**src/rtl/cache_mem_arbiter_if.sv**
```systemverilog
// One cache-style memory request port: request fields flow master->slave, read beats and write done flow back.
// Instanced once per cache and once for the shared memory port.
interface cache_mem_arbiter_if #(
  parameter int BUS_WIDTH  = 32,
  parameter int DATA_WIDTH = 32
);
  logic [BUS_WIDTH-1:0]    addr;
  logic                    ce;
  logic                    we;
  logic [DATA_WIDTH-1:0]   wdata;
  logic [DATA_WIDTH/8-1:0] wmask;
  logic [DATA_WIDTH-1:0]   rdata;
  logic                    rdata_valid;
  logic                    write_respone;

  modport master (
    output addr, ce, we, wdata, wmask,
    input  rdata, rdata_valid, write_respone
  );

  modport slave (
    input  addr, ce, we, wdata, wmask,
    output rdata, rdata_valid, write_respone
  );
endinterface

```
**src/rtl/cache_mem_arbiter.sv**
```systemverilog
// Purpose: merges ICache and DCache memory ports onto one bus, whole-transaction round-robin (ARB_DCACHE_PRIORITY_EN: DCache fixed priority).
// Latency: ce sampled at edge N drives m_ce in cycle N+1; request fields and responses pass combinationally while granted.
// Backpressure: a requester holds ce until its refill/write completes; the loser waits, grants are never preempted.
module cache_mem_arbiter #(
  parameter int BUS_WIDTH  = 32,
  parameter int DATA_WIDTH = 32,
  parameter int BURST_LEN  = 16
) (
  input  logic                 clk,
  input  logic                 reset,
  cache_mem_arbiter_if.slave   i_mem,
  cache_mem_arbiter_if.slave   d_mem,
  cache_mem_arbiter_if.master  m,
  output logic                 busy
);

  typedef enum logic [1:0] {
    IDLE    = 2'd0,
    GRANT_I = 2'd1,
    GRANT_D = 2'd2
  } state_t;

  localparam int CNT_W = (BURST_LEN > 1) ? $clog2(BURST_LEN) : 1;
  localparam logic [CNT_W-1:0] LAST_BEAT = CNT_W'(BURST_LEN - 1);

  state_t                  state;
  state_t                  state_nxt;
  logic [CNT_W-1:0]        beat_cnt;
  logic [CNT_W-1:0]        beat_cnt_nxt;
  logic                    prefer_d;

  logic [BUS_WIDTH-1:0]    addr_mux;
  logic                    we_mux;
  logic [DATA_WIDTH-1:0]   wdata_mux;
  logic [DATA_WIDTH/8-1:0] wmask_mux;
  logic                    grant_vld;
  logic                    rd_beat;
  logic                    wr_resp;

`ifdef ARB_DCACHE_PRIORITY_EN
  assign prefer_d = 1'b1;
`else
  // last_grant_d: 0 = ICache had the last grant, so DCache wins the next tie.
  logic last_grant_d;

  always_ff @(posedge clk) begin
    if (reset) begin
      last_grant_d <= 1'b0;
    end else if (state == IDLE && state_nxt != IDLE) begin
      last_grant_d <= (state_nxt == GRANT_D);
    end
  end

  assign prefer_d = ~last_grant_d;
`endif

  always_ff @(posedge clk) begin
    if (reset) begin
      state    <= IDLE;
      beat_cnt <= '0;
    end else begin
      state    <= state_nxt;
      beat_cnt <= beat_cnt_nxt;
    end
  end

  always_comb begin
    state_nxt    = state;
    beat_cnt_nxt = beat_cnt;
    case (state)
      IDLE: begin
        if (d_mem.ce && (!i_mem.ce || prefer_d)) begin
          state_nxt = GRANT_D;
        end else if (i_mem.ce) begin
          state_nxt = GRANT_I;
        end
      end
      GRANT_I, GRANT_D: begin
        // Only beats/responses matching the granted direction advance the transaction.
        if (rd_beat) begin
          if (beat_cnt == LAST_BEAT) begin
            beat_cnt_nxt = '0;
            state_nxt    = IDLE;
          end else begin
            beat_cnt_nxt = beat_cnt + 1'b1;
          end
        end else if (wr_resp) begin
          state_nxt = IDLE;
        end
      end
      default: state_nxt = IDLE;
    endcase
  end

  always_comb begin
    addr_mux  = '0;
    we_mux    = 1'b0;
    wdata_mux = '0;
    wmask_mux = '0;
    grant_vld = 1'b0;
    case (state)
      GRANT_I: begin
        addr_mux  = i_mem.addr;
        we_mux    = i_mem.we;
        wdata_mux = i_mem.wdata;
        wmask_mux = i_mem.wmask;
        grant_vld = 1'b1;
      end
      GRANT_D: begin
        addr_mux  = d_mem.addr;
        we_mux    = d_mem.we;
        wdata_mux = d_mem.wdata;
        wmask_mux = d_mem.wmask;
        grant_vld = 1'b1;
      end
      default: ;
    endcase
    rd_beat = grant_vld & ~we_mux & m.rdata_valid;
    wr_resp = grant_vld &  we_mux & m.write_respone;
  end

  assign m.addr  = addr_mux;
  assign m.ce    = grant_vld;
  assign m.we    = we_mux;
  assign m.wdata = wdata_mux;
  assign m.wmask = wmask_mux;
  assign busy    = grant_vld;

  assign i_mem.rdata         = m.rdata;
  assign d_mem.rdata         = m.rdata;
  assign i_mem.rdata_valid   = rd_beat & (state == GRANT_I);
  assign d_mem.rdata_valid   = rd_beat & (state == GRANT_D);
  assign i_mem.write_respone = wr_resp & (state == GRANT_I);
  assign d_mem.write_respone = wr_resp & (state == GRANT_D);

endmodule

```
**src/flat_wrapper.sv**
```systemverilog
// flat-port wrapper written by rule: the top's interface ports become plain ports
module cache_mem_arbiter_flat 
#(
  parameter int BUS_WIDTH  = 32,
  parameter int DATA_WIDTH = 32,
  parameter int BURST_LEN  = 16
)
  (clk, reset, busy, i_mem_addr, i_mem_ce, i_mem_we, i_mem_wdata, i_mem_wmask, i_mem_rdata, i_mem_rdata_valid, i_mem_write_respone, d_mem_addr, d_mem_ce, d_mem_we, d_mem_wdata, d_mem_wmask, d_mem_rdata, d_mem_rdata_valid, d_mem_write_respone, m_addr, m_ce, m_we, m_wdata, m_wmask, m_rdata, m_rdata_valid, m_write_respone);
  cache_mem_arbiter_if #(.BUS_WIDTH(BUS_WIDTH), .DATA_WIDTH(DATA_WIDTH)) i_mem_i ();
  cache_mem_arbiter_if #(.BUS_WIDTH(BUS_WIDTH), .DATA_WIDTH(DATA_WIDTH)) d_mem_i ();
  cache_mem_arbiter_if #(.BUS_WIDTH(BUS_WIDTH), .DATA_WIDTH(DATA_WIDTH)) m_i ();
  input  logic clk;
  input  logic reset;
  output logic busy;
  input wire logic [$bits(i_mem_i.addr)-1:0] i_mem_addr;
  input wire logic [$bits(i_mem_i.ce)-1:0] i_mem_ce;
  input wire logic [$bits(i_mem_i.we)-1:0] i_mem_we;
  input wire logic [$bits(i_mem_i.wdata)-1:0] i_mem_wdata;
  input wire logic [$bits(i_mem_i.wmask)-1:0] i_mem_wmask;
  output wire logic [$bits(i_mem_i.rdata)-1:0] i_mem_rdata;
  output wire logic [$bits(i_mem_i.rdata_valid)-1:0] i_mem_rdata_valid;
  output wire logic [$bits(i_mem_i.write_respone)-1:0] i_mem_write_respone;
  input wire logic [$bits(d_mem_i.addr)-1:0] d_mem_addr;
  input wire logic [$bits(d_mem_i.ce)-1:0] d_mem_ce;
  input wire logic [$bits(d_mem_i.we)-1:0] d_mem_we;
  input wire logic [$bits(d_mem_i.wdata)-1:0] d_mem_wdata;
  input wire logic [$bits(d_mem_i.wmask)-1:0] d_mem_wmask;
  output wire logic [$bits(d_mem_i.rdata)-1:0] d_mem_rdata;
  output wire logic [$bits(d_mem_i.rdata_valid)-1:0] d_mem_rdata_valid;
  output wire logic [$bits(d_mem_i.write_respone)-1:0] d_mem_write_respone;
  output wire logic [$bits(m_i.addr)-1:0] m_addr;
  output wire logic [$bits(m_i.ce)-1:0] m_ce;
  output wire logic [$bits(m_i.we)-1:0] m_we;
  output wire logic [$bits(m_i.wdata)-1:0] m_wdata;
  output wire logic [$bits(m_i.wmask)-1:0] m_wmask;
  input wire logic [$bits(m_i.rdata)-1:0] m_rdata;
  input wire logic [$bits(m_i.rdata_valid)-1:0] m_rdata_valid;
  input wire logic [$bits(m_i.write_respone)-1:0] m_write_respone;
  assign i_mem_i.addr = i_mem_addr;
  assign i_mem_i.ce = i_mem_ce;
  assign i_mem_i.we = i_mem_we;
  assign i_mem_i.wdata = i_mem_wdata;
  assign i_mem_i.wmask = i_mem_wmask;
  assign i_mem_rdata = i_mem_i.rdata;
  assign i_mem_rdata_valid = i_mem_i.rdata_valid;
  assign i_mem_write_respone = i_mem_i.write_respone;
  assign d_mem_i.addr = d_mem_addr;
  assign d_mem_i.ce = d_mem_ce;
  assign d_mem_i.we = d_mem_we;
  assign d_mem_i.wdata = d_mem_wdata;
  assign d_mem_i.wmask = d_mem_wmask;
  assign d_mem_rdata = d_mem_i.rdata;
  assign d_mem_rdata_valid = d_mem_i.rdata_valid;
  assign d_mem_write_respone = d_mem_i.write_respone;
  assign m_addr = m_i.addr;
  assign m_ce = m_i.ce;
  assign m_we = m_i.we;
  assign m_wdata = m_i.wdata;
  assign m_wmask = m_i.wmask;
  assign m_i.rdata = m_rdata;
  assign m_i.rdata_valid = m_rdata_valid;
  assign m_i.write_respone = m_write_respone;
  cache_mem_arbiter #(.BUS_WIDTH(BUS_WIDTH), .DATA_WIDTH(DATA_WIDTH), .BURST_LEN(BURST_LEN)) u_core (.clk(clk), .reset(reset), .i_mem(i_mem_i), .d_mem(d_mem_i), .m(m_i), .busy(busy));
endmodule
```
**config.mk**
```make
export PLATFORM = asap7
export DESIGN_NAME = cache_mem_arbiter_flat
export DESIGN_NICKNAME = d
export VERILOG_FILES = /design/src/rtl/cache_mem_arbiter_if.sv /design/src/rtl/cache_mem_arbiter.sv /design/src/flat_wrapper.sv
export SDC_FILE = /design/constraint.sdc
export NUM_CORES = 1
export LEC_CHECK = 0
export CORE_AREA = 0.5 0.5 10.3 10.5
export CORNER = TC
export CTS_CLUSTER_DIAMETER = 30
export DETAILED_ROUTE_END_ITERATION = 16
export DIE_AREA = 0 0 10.8 11
export DONT_BUFFER_PORTS = 1
export HOLD_SLACK_MARGIN = 2.0
export PLACE_DENSITY_LB_ADDON = 0.2
export RECOVER_POWER = 25
export SYNTH_ARGS = -nofsm -noshare
export SYNTH_HDL_FRONTEND = slang
export SYNTH_SLANG_ARGS = --single-unit
```
**constraint.sdc**
```tcl
# times in ps, capacitances in fF
create_clock -name clk -period 730 [get_ports clk]
set_clock_uncertainty 10 [all_clocks]
set_input_delay 219 -clock clk [delete_from_list [all_inputs] [get_ports clk]]
set_output_delay 219 -clock clk [all_outputs]
set_load 5 [all_outputs]
```
==> results of run 1 <==
==> final timing paths <==
path	start	to	slack, ps	cells after the start
hold / removal	u_core.beat_cnt[1]	u_core.beat_cnt[1]	57	2
hold reg to reg	u_core.beat_cnt[1]	u_core.beat_cnt[1]	57	2
setup reg to reg	u_core.state[1]	u_core.state[0]	452	5
setup / recovery	d_mem_we	d_mem_rdata_valid	233	2
==> through the flow <==
stage               total power [mW]  instance area [um2]  std cells  hold slack [ps]
CTS                          0.09034                17.41        192            57.71
global placement             0.08057                17.12        188            55.00
finish                       0.08960                17.41        192            56.68
global route                 0.09270                17.41        192            60.47
floorplan                    0.09564                20.78        195            53.71
detailed placement           0.08109                17.12        188            57.59
==> power groups by stage <==
stage	combinational, mW	clock [mW]	sequential, mW
finish	0.0654	0.00953	0.0146
detailed placement	0.0661	0	0.0150
global placement	0.0657	0	0.0149
global route	0.0678	0.0102	0.0147
floorplan	0.0809	0	0.0148
CTS	0.0660	0.00966	0.0146
==> cell families after synthesis <==
family	share of synthesized area, %
AOI/OAI and AO/OA	50.04
xor gates and xnor gates	1.544
DFF	9.825
and+or+nand+nor	9.053
buffers and inverters	29.54
==> worst register-to-register path, delay by kind of cell, from the launching register on <==
family          cells  stage delay, ps
compound gates      3             120
flops               1              73
simple gates        1              53
buf+inv             1              18
==> cell type report <==
| cell class | count | area [um2] | area share [%] |
|---|---|---|---|
| Inverter | 8 | 0.3791 | 2.178 |
| Tap cell | 72 | 2.100 | 12.06 |
| Multi-Input combinational cell | 101 | 12.60 | 72.36 |
| Clock buffer | 4 | 0.2916 | 1.675 |
| Sequential cell | 7 | 2.041 | 11.73 |
==> per-layer routing <==
metal	part of all wire [%]	vias up	global-route usage (%)
M7	0	-	0
M4	25	172	4.809
M3	37	241	9.966
M6	1.6	0	1.096
M2	22	671	7.537
M1	-	515	-
M5	14	41	4.293
==> cell usage in the layout (no fill, tap or decap) <==
cell type,count
AO22x1,68
AND3x1,8
DFFHQNx1,7
INVx1,6
BUFx2,4
OR3x1,3
AO21x1,3
INVx2,2
AND2x4,2
XOR2x2,2
AND2x2,2
NAND2x1,2
AO22x2,1
OR2x2,1
NOR2x1,1
AND4x1,1
OA21x2,1
AOI211x1,1
AOI221x1,1
AO32x1,1
AO211x2,1
OAI21x1,1
OA211x2,1
==> registers in the layout, summed over array words and instances, names as in the netlist <==
| name | flops |
|---|---|
| u_core.last_grant_d | 1 |
| u_core.beat_cnt | 4 |
| u_core.state | 2 |
==> results.sh, run 1 <==
export IMPL_ioPinCount=315
export IMPL_grt_pass1_vias=1756
export IMPL_synth_largest_area_cell="AO22x1"
export IMPL_yosys_top_cells_count="BUFx2, AO22x1, AND3x1"
export IMPL_hold_violations=0
export IMPL_grt_max_degree=74
export IMPL_synth_seq_cells=7
export IMPL_netlist_area_leader_share_pct=42.95
export IMPL_setup_violations=0
export IMPL_drt_pass1_iter_count=3
export IMPL_async_reset_ff_share_pct=0
export IMPL_io_buffers=0
export IMPL_slew_limit_headroom_pct=67.10
export IMPL_core_area_um2=94.48
export IMPL_synth_top_flop_cell="DFFHQNx1"
export IMPL_clock_path_buffers=2
export IMPL_vias=1640
export IMPL_cts_made_buffers=3
export IMPL_ctsResizeCount=0
export IMPL_die_x_um=10.80
export IMPL_tightest_slew_ps=105.3
export IMPL_rsz0062_at_grt="no"
export IMPL_fin_tns_setup_ps=0
export IMPL_pwr_share_clk_pct=10.6
export IMPL_status="completed"
export IMPL_synth_fp_nets=371
export IMPL_p_int_uw=33.45
export IMPL_cts_setup_buffers=0
export IMPL_critPathKind="in2out"
export IMPL_n_antenna_cell=0
export IMPL_wl_m3_um=234
export IMPL_ant_nets=0
export IMPL_path_cells="INVx1 > AND3x1"
export IMPL_cts_hold_buf=0
export IMPL_worst_path_buf_inv=1
export IMPL_ys_warn_count=1
export IMPL_comb_power_share_pct=73.0
export IMPL_dieArea_um2=118.8
export IMPL_final_nets=297
export IMPL_yosysMostFrequentCell="BUFx2"
export IMPL_drive_gt1_share_pct=14.17
export IMPL_finalWirelength_um=632
export IMPL_drv_slew=0
export IMPL_htreeDepth=1
export IMPL_crit_fanout=4
export IMPL_grt_pass1_wl_um=811
export IMPL_endpoint_kind="primary output"
export IMPL_avgSynthCellArea_um2=0.1065
export IMPL_drtIter0Drc=7
export IMPL_area_growth_pct=-16.21
export IMPL_rows=36
export IMPL_start_kind="input port"
export IMPL_ys_types=23
export IMPL_globalplace_congestion=0.5506
export IMPL_drc_errors=0
export IMPL_worst_ep_arrival_time_ps=268
export IMPL_crit_family="simple AND/OR/NAND/NOR gates"
export IMPL_maxCapViolations=0
export IMPL_cts_sinks=7
export IMPL_finalWorstSetupSlack_ps=232.6
export IMPL_fin_crit_ps=497.4
export IMPL_vias_per_cell=8.542
export IMPL_grt_use_total_pct=5.458
export IMPL_hold_path_class="reg2reg"
export IMPL_max_freq_mhz=2010
export IMPL_synthTopCellsByArea="AO22x1, BUFx2, DFFHQNx1, AND3x1, XOR2x2"
export IMPL_wl_m2_um=139
export IMPL_timing_final_crit_share_pct=68.14
export IMPL_fillers=390
export IMPL_die_h_um=11
export IMPL_syn_inst=195
export IMPL_clockRootBuffer="BUFx2"
export IMPL_powerDensity_nw_per_um2=5147
export IMPL_slowest_stage="AND3x1"
export IMPL_path_clk_slew_ps=14
export IMPL_seqPwrFrac_pct=16.3
export IMPL_start_util_pct=21.99
export IMPL_p_sw_uw=56.14
export IMPL_post_place_ws_ps=232.5
export IMPL_leakage_nw=10.80
export IMPL_synth_area_um2=20.78
export IMPL_dp_hpwl_um=545.1
export IMPL_cts_tree="done"
export IMPL_overflow=0
export IMPL_wl_m4_um=155
export IMPL_wl_per_cell_um=3.292
export IMPL_clock_latency_ps=37
export IMPL_ir_drop_uv=701.5
export IMPL_switching_share_pct=62.66
export IMPL_utilization_pct=18.43
export IMPL_critPathRequiredTime_ps=501
export IMPL_synth_seq_area_share_pct=9.825
export IMPL_slowest_delay_ps=42
Note: power is estimated with default switching activity, not from simulation.
==> inputs of run 2 (changes only) <==
--- a/config.mk
+++ b/config.mk
@@ -5,11 +5,12 @@
 export SDC_FILE = /design/constraint.sdc
 export NUM_CORES = 1
 export LEC_CHECK = 0
-export CORE_AREA = 0.5 0.5 10.3 10.5
+export ABC_AREA = 1
+export CORE_AREA = 0.5 0.5 10.5 10.7
 export CORNER = TC
 export CTS_CLUSTER_DIAMETER = 30
 export DETAILED_ROUTE_END_ITERATION = 16
-export DIE_AREA = 0 0 10.8 11
+export DIE_AREA = 0 0 11 11.2
 export DONT_BUFFER_PORTS = 1
 export HOLD_SLACK_MARGIN = 2.0
 export PLACE_DENSITY_LB_ADDON = 0.2
==> constraint.sdc (replaced) <==
# times in ps, capacitances in fF
create_clock -name clk -period 480 [get_ports clk]
set_clock_uncertainty 10 [all_clocks]
set_input_delay 144 -clock clk [delete_from_list [all_inputs] [get_ports clk]]
set_output_delay 144 -clock clk [all_outputs]
set_load 5 [all_outputs]
==> run 2 against run 1 <==
First-iteration DRC count increased by 71%. Clock power grew 57%. Die area grew 3.7%. Flip-flop and latch count unchanged. Hold slack worse by 11 ps. Design area is 5.9% higher. Synthesized cell count increased by 3.1%. Area after synthesis grew 3.2%. Critical endpoint unchanged.
==> results.sh, run 2 <==
export IMPL_n_antenna_cell=0
export IMPL_drt_pass1_iter_count=2
export IMPL_htreeDepth=1
export IMPL_synth_largest_area_cell="AO22x1"
export IMPL_final_cell_mix="AO22x1, AND2x2, DFFHQNx1"
export IMPL_ys_warn_count=1
export IMPL_layout_commonest_cell="AO22x1"
export IMPL_ctsResizeCount=0
export IMPL_area_growth_pct=-14.07
export IMPL_utilization_pct=18.57
export IMPL_ioPinCount=315
export IMPL_ys_types=21
export IMPL_tightest_slew_ps=90.57
export IMPL_hold_path_class="reg2reg"
export IMPL_netlist_area_leader_share_pct=41.60
export IMPL_rsz0062_at_grt="no"
export IMPL_hold_start="u_core.beat_cnt[1]"
export IMPL_ir_drop_uv=737.1
export IMPL_clock_latency_ps=37
export IMPL_status="completed"
export IMPL_synth_area_um2=21.45
export IMPL_avgSynthCellArea_um2=0.1067
export IMPL_die_x_um=11
export IMPL_finalPower_uw=112.4
export IMPL_ant_nets=0
export IMPL_crit_fanout=8
export IMPL_drive_gt1_share_pct=20.00
export IMPL_cts_made_buffers=3
export IMPL_stdcell_area_um2=18.43
export IMPL_yosys_top_cells_count="BUFx2, AO22x1, AND2x2, DFFHQNx1, AOI21x1"
export IMPL_critical_path_startpoint="u_core.state[1]"
export IMPL_grt_pass1_vias=1732
export IMPL_io_buffers=0
export IMPL_critPathRequiredTime_ps=326
export IMPL_drc_errors=0
export IMPL_syn_inst=201
export IMPL_worst_ep_arrival_time_ps=289
export IMPL_slew_limit_headroom_pct=71.70
export IMPL_powerDensity_nw_per_um2=6097
export IMPL_clockRootBuffer="BUFx2"
export IMPL_globalplace_congestion=0.5689
export IMPL_r2r_start="u_core.state[1]"
export IMPL_timing_final_crit_share_pct=92.32
export IMPL_core_area_um2=99.26
export IMPL_vias_per_cell=8.162
export IMPL_finalWirelength_um=631
export IMPL_overflow=0
export IMPL_drv_slew=0
export IMPL_maxCapViolations=0
export IMPL_critPathKind="reg2out"
export IMPL_setup_violations=0
export IMPL_synth_top_flop_cell="DFFHQNx1"
export IMPL_cts_hold_buf=0
export IMPL_drtIter0Drc=12
export IMPL_max_flop_register="u_core.beat_cnt"
export IMPL_start_kind="flip-flop"
export IMPL_async_reset_ff_share_pct=0
export IMPL_leakage_nw=12.28
export IMPL_wl_per_cell_um=3.093
export IMPL_yosysMostFrequentCell="BUFx2"
export IMPL_start_util_pct=21.61
export IMPL_cts_setup_buffers=0
export IMPL_synthTopCellsByArea="AO22x1, BUFx2, DFFHQNx1, AOI21x1, AND2x2"
export IMPL_synth_seq_area_share_pct=9.517
export IMPL_grt_use_total_pct=5.401
export IMPL_max_freq_mhz=2257
export IMPL_synth_fp_nets=377
export IMPL_endpoint_kind="primary output"
export IMPL_top_regs="u_core.beat_cnt (4), u_core.state (2), u_core.last_grant_d (1)"
export IMPL_fin_tns_setup_ps=0
export IMPL_dieArea_um2=123.2
export IMPL_hold_violations=0
export IMPL_grt_max_degree=38
export IMPL_cts_sinks=7
export IMPL_die_h_um=11.20
export IMPL_vias=1665
export IMPL_cts_tree="done"
export IMPL_largest_reg_flops=4
export IMPL_whs_ps=46.07
export IMPL_path_clk_slew_ps=16
export IMPL_final_nets=307
export IMPL_clock_path_buffers=2
export IMPL_fin_crit_ps=443.1
export IMPL_dp_hpwl_um=563.5
export IMPL_synth_seq_cells=7
export IMPL_rows=37
export IMPL_place_area_um2=18.20
export IMPL_grt_pass1_wl_um=847
## run 2: layout make-up
class / count / area (um2)
Clock buffer: 4 / 0.2916
Fill cell: 418 / 80.83
Inverter: 6 / 0.3208
Multi-Input combinational cell: 109 / 13.27
Sequential cell: 7 / 2.041
Tap cell: 74 / 2.158
Timing Repair Buffer: 4 / 0.3499
## run 2: routing by layer
metal / routed length [um] / vias to the layer above / GRT usage, %
M1: - / 531 / -
M6: 11 / 0 / 1.335
M4: 134 / 195 / 5.174
M2: 134 / 656 / 6.863
M5: 121 / 42 / 5.242
M7: 0 / - / 0
M3: 230 / 241 / 9.227
## run 2: logic make-up after synthesis
family                    Yosys count  synth area share, %
xor gates and xnor gates            2                1.496
DFF                                 7                9.517
and+or+nand+nor                    25                12.03
buffers and inverters              85                28.35
AOI/OAI and AO/OA                  82                48.61
## run 2: through the flow
step	std cells	setup WS, ps
floorplan	201	68.99
global placement	200	62.18
detailed placement	200	60.74
CTS	204	59.49
global route	204	26.81
finish	204	36.86
## run 2: worst max-delay path, stage by stage, from the launching register on
cell and delay (ps):
DFFHQNx1 72, INVx2 28, NAND3x1 19, NAND2x1 52, NOR2x2 38, AND2x2 39
## run 2: power by group
group,internal (mW),switching (mW)
clock network,0.00839,0.00660
logic,0.0178,0.0585
registers,0.0192,0.00185
## run 2: path summary, 6_finish.rpt
kind         cells past startpoint  slack, ps                  to
min reg2reg                      1         46  u_core.beat_cnt[1]
max                              5         37   d_mem_rdata_valid
min                              1         46  u_core.beat_cnt[1]
max reg2reg                      7        194     u_core.state[0]
==> inputs of run 3 (changes only) <==
--- a/config.mk
+++ b/config.mk
@@ -6,11 +6,12 @@
 export NUM_CORES = 1
 export LEC_CHECK = 0
 export ABC_AREA = 1
-export CORE_AREA = 0.5 0.5 10.5 10.7
+export CAP_MARGIN = 20
+export CORE_AREA = 0.5 0.5 10.2 10.4
 export CORNER = TC
 export CTS_CLUSTER_DIAMETER = 30
 export DETAILED_ROUTE_END_ITERATION = 16
-export DIE_AREA = 0 0 11 11.2
+export DIE_AREA = 0 0 10.7 10.9
 export DONT_BUFFER_PORTS = 1
 export HOLD_SLACK_MARGIN = 2.0
 export PLACE_DENSITY_LB_ADDON = 0.2
==> run 3 against run 2 <==
Via count grew 3.4%. Flip-flop and latch count did not move. Register-to-register slack lost 7 ps. Final cell count is 1.5% lower. Combinational power rose by 3.3%. Core utilization grew 1.2 points. Count of clock-buffer cells in the layout unchanged. Design area grew 0.16%. Largest cell class unchanged. Largest power group unchanged.
==> results.sh, run 3 (same netlist as run 2, synthesis figures left out) <==
export IMPL_wl_m3_um=242
export IMPL_drt_pass1_iter_count=2
export IMPL_ctsResizeCount=0
export IMPL_die_x_um=10.70
export IMPL_leakage_nw=12.50
export IMPL_p_sw_uw=68.58
export IMPL_rsz0062_at_grt="no"
export IMPL_tightest_slew_ps=100.5
export IMPL_finalWirelength_um=695
export IMPL_fillers=379
export IMPL_top_regs="u_core.beat_cnt (4), u_core.state (2), u_core.last_grant_d (1)"
export IMPL_max_freq_mhz=2234
export IMPL_rows=36
export IMPL_ff2ff_path_depth=7
export IMPL_endpoint_kind="primary output"
export IMPL_switching_share_pct=59.90
export IMPL_slew_limit_headroom_pct=68.60
export IMPL_ir_drop_uv=603.2
export IMPL_grt_pass1_vias=1772
export IMPL_hold_start="u_core.beat_cnt[1]"
export IMPL_final_cell_mix="AO22x1, AND2x2, DFFHQNx1"
export IMPL_largest_reg_flops=4
export IMPL_dieArea_um2=116.6
export IMPL_htreeDepth=1
export IMPL_cts_tree="done"
export IMPL_grt_pass1_wl_um=898
export IMPL_hold_path_class="reg2reg"
export IMPL_powerDensity_nw_per_um2=6203
export IMPL_pwr_share_clk_pct=12.7
export IMPL_cts_hold_buf=0
export IMPL_place_area_um2=18.17
export IMPL_start_kind="flip-flop"
export IMPL_max_flop_register="u_core.beat_cnt"
export IMPL_wl_per_cell_um=3.458
export IMPL_worst_ep_arrival_time_ps=294
export IMPL_dp_hpwl_um=616.7
export IMPL_globalplace_congestion=0.5250
export IMPL_fin_tns_setup_ps=0
export IMPL_io_buffers=0
export IMPL_vias_per_cell=8.567
export IMPL_n_antenna_cell=0
export IMPL_die_h_um=10.90
export IMPL_fin_crit_ps=447.6
export IMPL_drtIter0Drc=16
export IMPL_critPathRequiredTime_ps=326
export IMPL_wl_m2_um=170
export IMPL_r2r_start="u_core.state[1]"
export IMPL_r2r_setup_slack_ps=188
export IMPL_clock_latency_ps=37
export IMPL_cts_made_buffers=3
export IMPL_ant_nets=0
export IMPL_cts_sinks=7
export IMPL_final_nets=306
export IMPL_core_area_um2=93.43
export IMPL_drv_slew=0
export IMPL_p_int_uw=45.90
export IMPL_min_to="u_core.beat_cnt[1]"
export IMPL_stdcell_area_um2=18.46
export IMPL_crit_fanout=35
export IMPL_layout_commonest_cell="AO22x1"
export IMPL_status="completed"
export IMPL_vias=1722
export IMPL_grt_use_total_pct=6.349
export IMPL_start_util_pct=22.96
export IMPL_multi_input_area_um2=13.33
export IMPL_critPathKind="reg2out"
export IMPL_ff_latch_area_um2=2.041
export IMPL_area_growth_pct=-13.94
export IMPL_ioPinCount=315
export IMPL_overflow=0
export IMPL_maxCapViolations=0
export IMPL_grt_max_degree=39
export IMPL_comb_power_share_pct=68.9
export IMPL_setup_violations=0
export IMPL_clock_path_buffers=2
export IMPL_whs_path_depth=1
export IMPL_clockRootBuffer="BUFx2"
export IMPL_r2r_end="u_core.state[1]"
export IMPL_hold_violations=0
export IMPL_seqPwrFrac_pct=18.4
export IMPL_path_clk_slew_ps=15
export IMPL_cts_setup_buffers=0
export IMPL_drc_errors=0
export IMPL_drive_gt1_share_pct=20.16
export IMPL_wl_m4_um=153
export IMPL_timing_final_crit_share_pct=93.24
run 3: cell types whose count changed in the layout (fill, tap and decap cells not counted), sizes merged:
cell and change:
BUF -1
run 3: routing by layer:
layer	global-route usage (%)	up-vias	part of all wire, %
M7	0	-	0
M6	1.059	4	1.3
M5	6.363	35	17
M4	5.005	200	22
M3	10.29	251	35
M2	9.742	703	24
M1	-	529	-
run 3: area by class of cell:
type	instances	share of cell area (%)
clock buffers	4	1.580
flip-flops and latches	7	11.06
inverters	6	1.738
well taps	72	11.37
repair buffers	3	2.054
multi-input cells	109	72.20
run 3: power groups by stage:
stage	clock network [mW]	registers [mW]	logic [mW]
after CTS	0.0147	0.0211	0.0795
after detailed placement	0	0.0216	0.0793
final	0.0146	0.0211	0.0788
after global placement	0	0.0215	0.0788
after floorplan	0	0.0214	0.0984
after global routing	0.0156	0.0211	0.0815
run 3: worst max-delay path: stages (launching register included):
cell and delay (ps):
DFFHQNx1 72, INVx2 28, NOR2x2 43, OAI21x1 41
NOR2x2 32, AND2x2 37
run 3: worst max path at each step:
stage	startpoint	endpoint	slack, ps
floorplan	i_mem_we	d_mem_rdata_valid	69
finish	u_core.state[1]	i_mem_rdata_valid	32
detailed placement	i_mem_we	i_mem_rdata_valid	61
global placement	i_mem_we	i_mem_rdata_valid	62
CTS	u_core.state[1]	i_mem_rdata_valid	32
global route	u_core.state[1]	i_mem_rdata_valid	19
run 3: per-stage QoR:
stage                     utilization (%)  worst slack, ps  power, mW  instances  hold WS (ps)
after global routing                19.76            19.38     0.1182        201         47.97
final                               19.76            32.43     0.1145        201         44.22
after floorplan                         -            68.99     0.1199        201         43.41
after detailed placement            19.44            60.64     0.1009        197         44.82
after global placement              19.44            62.10     0.1003        197         44.55
after CTS                           19.76            31.66     0.1153        201         44.81
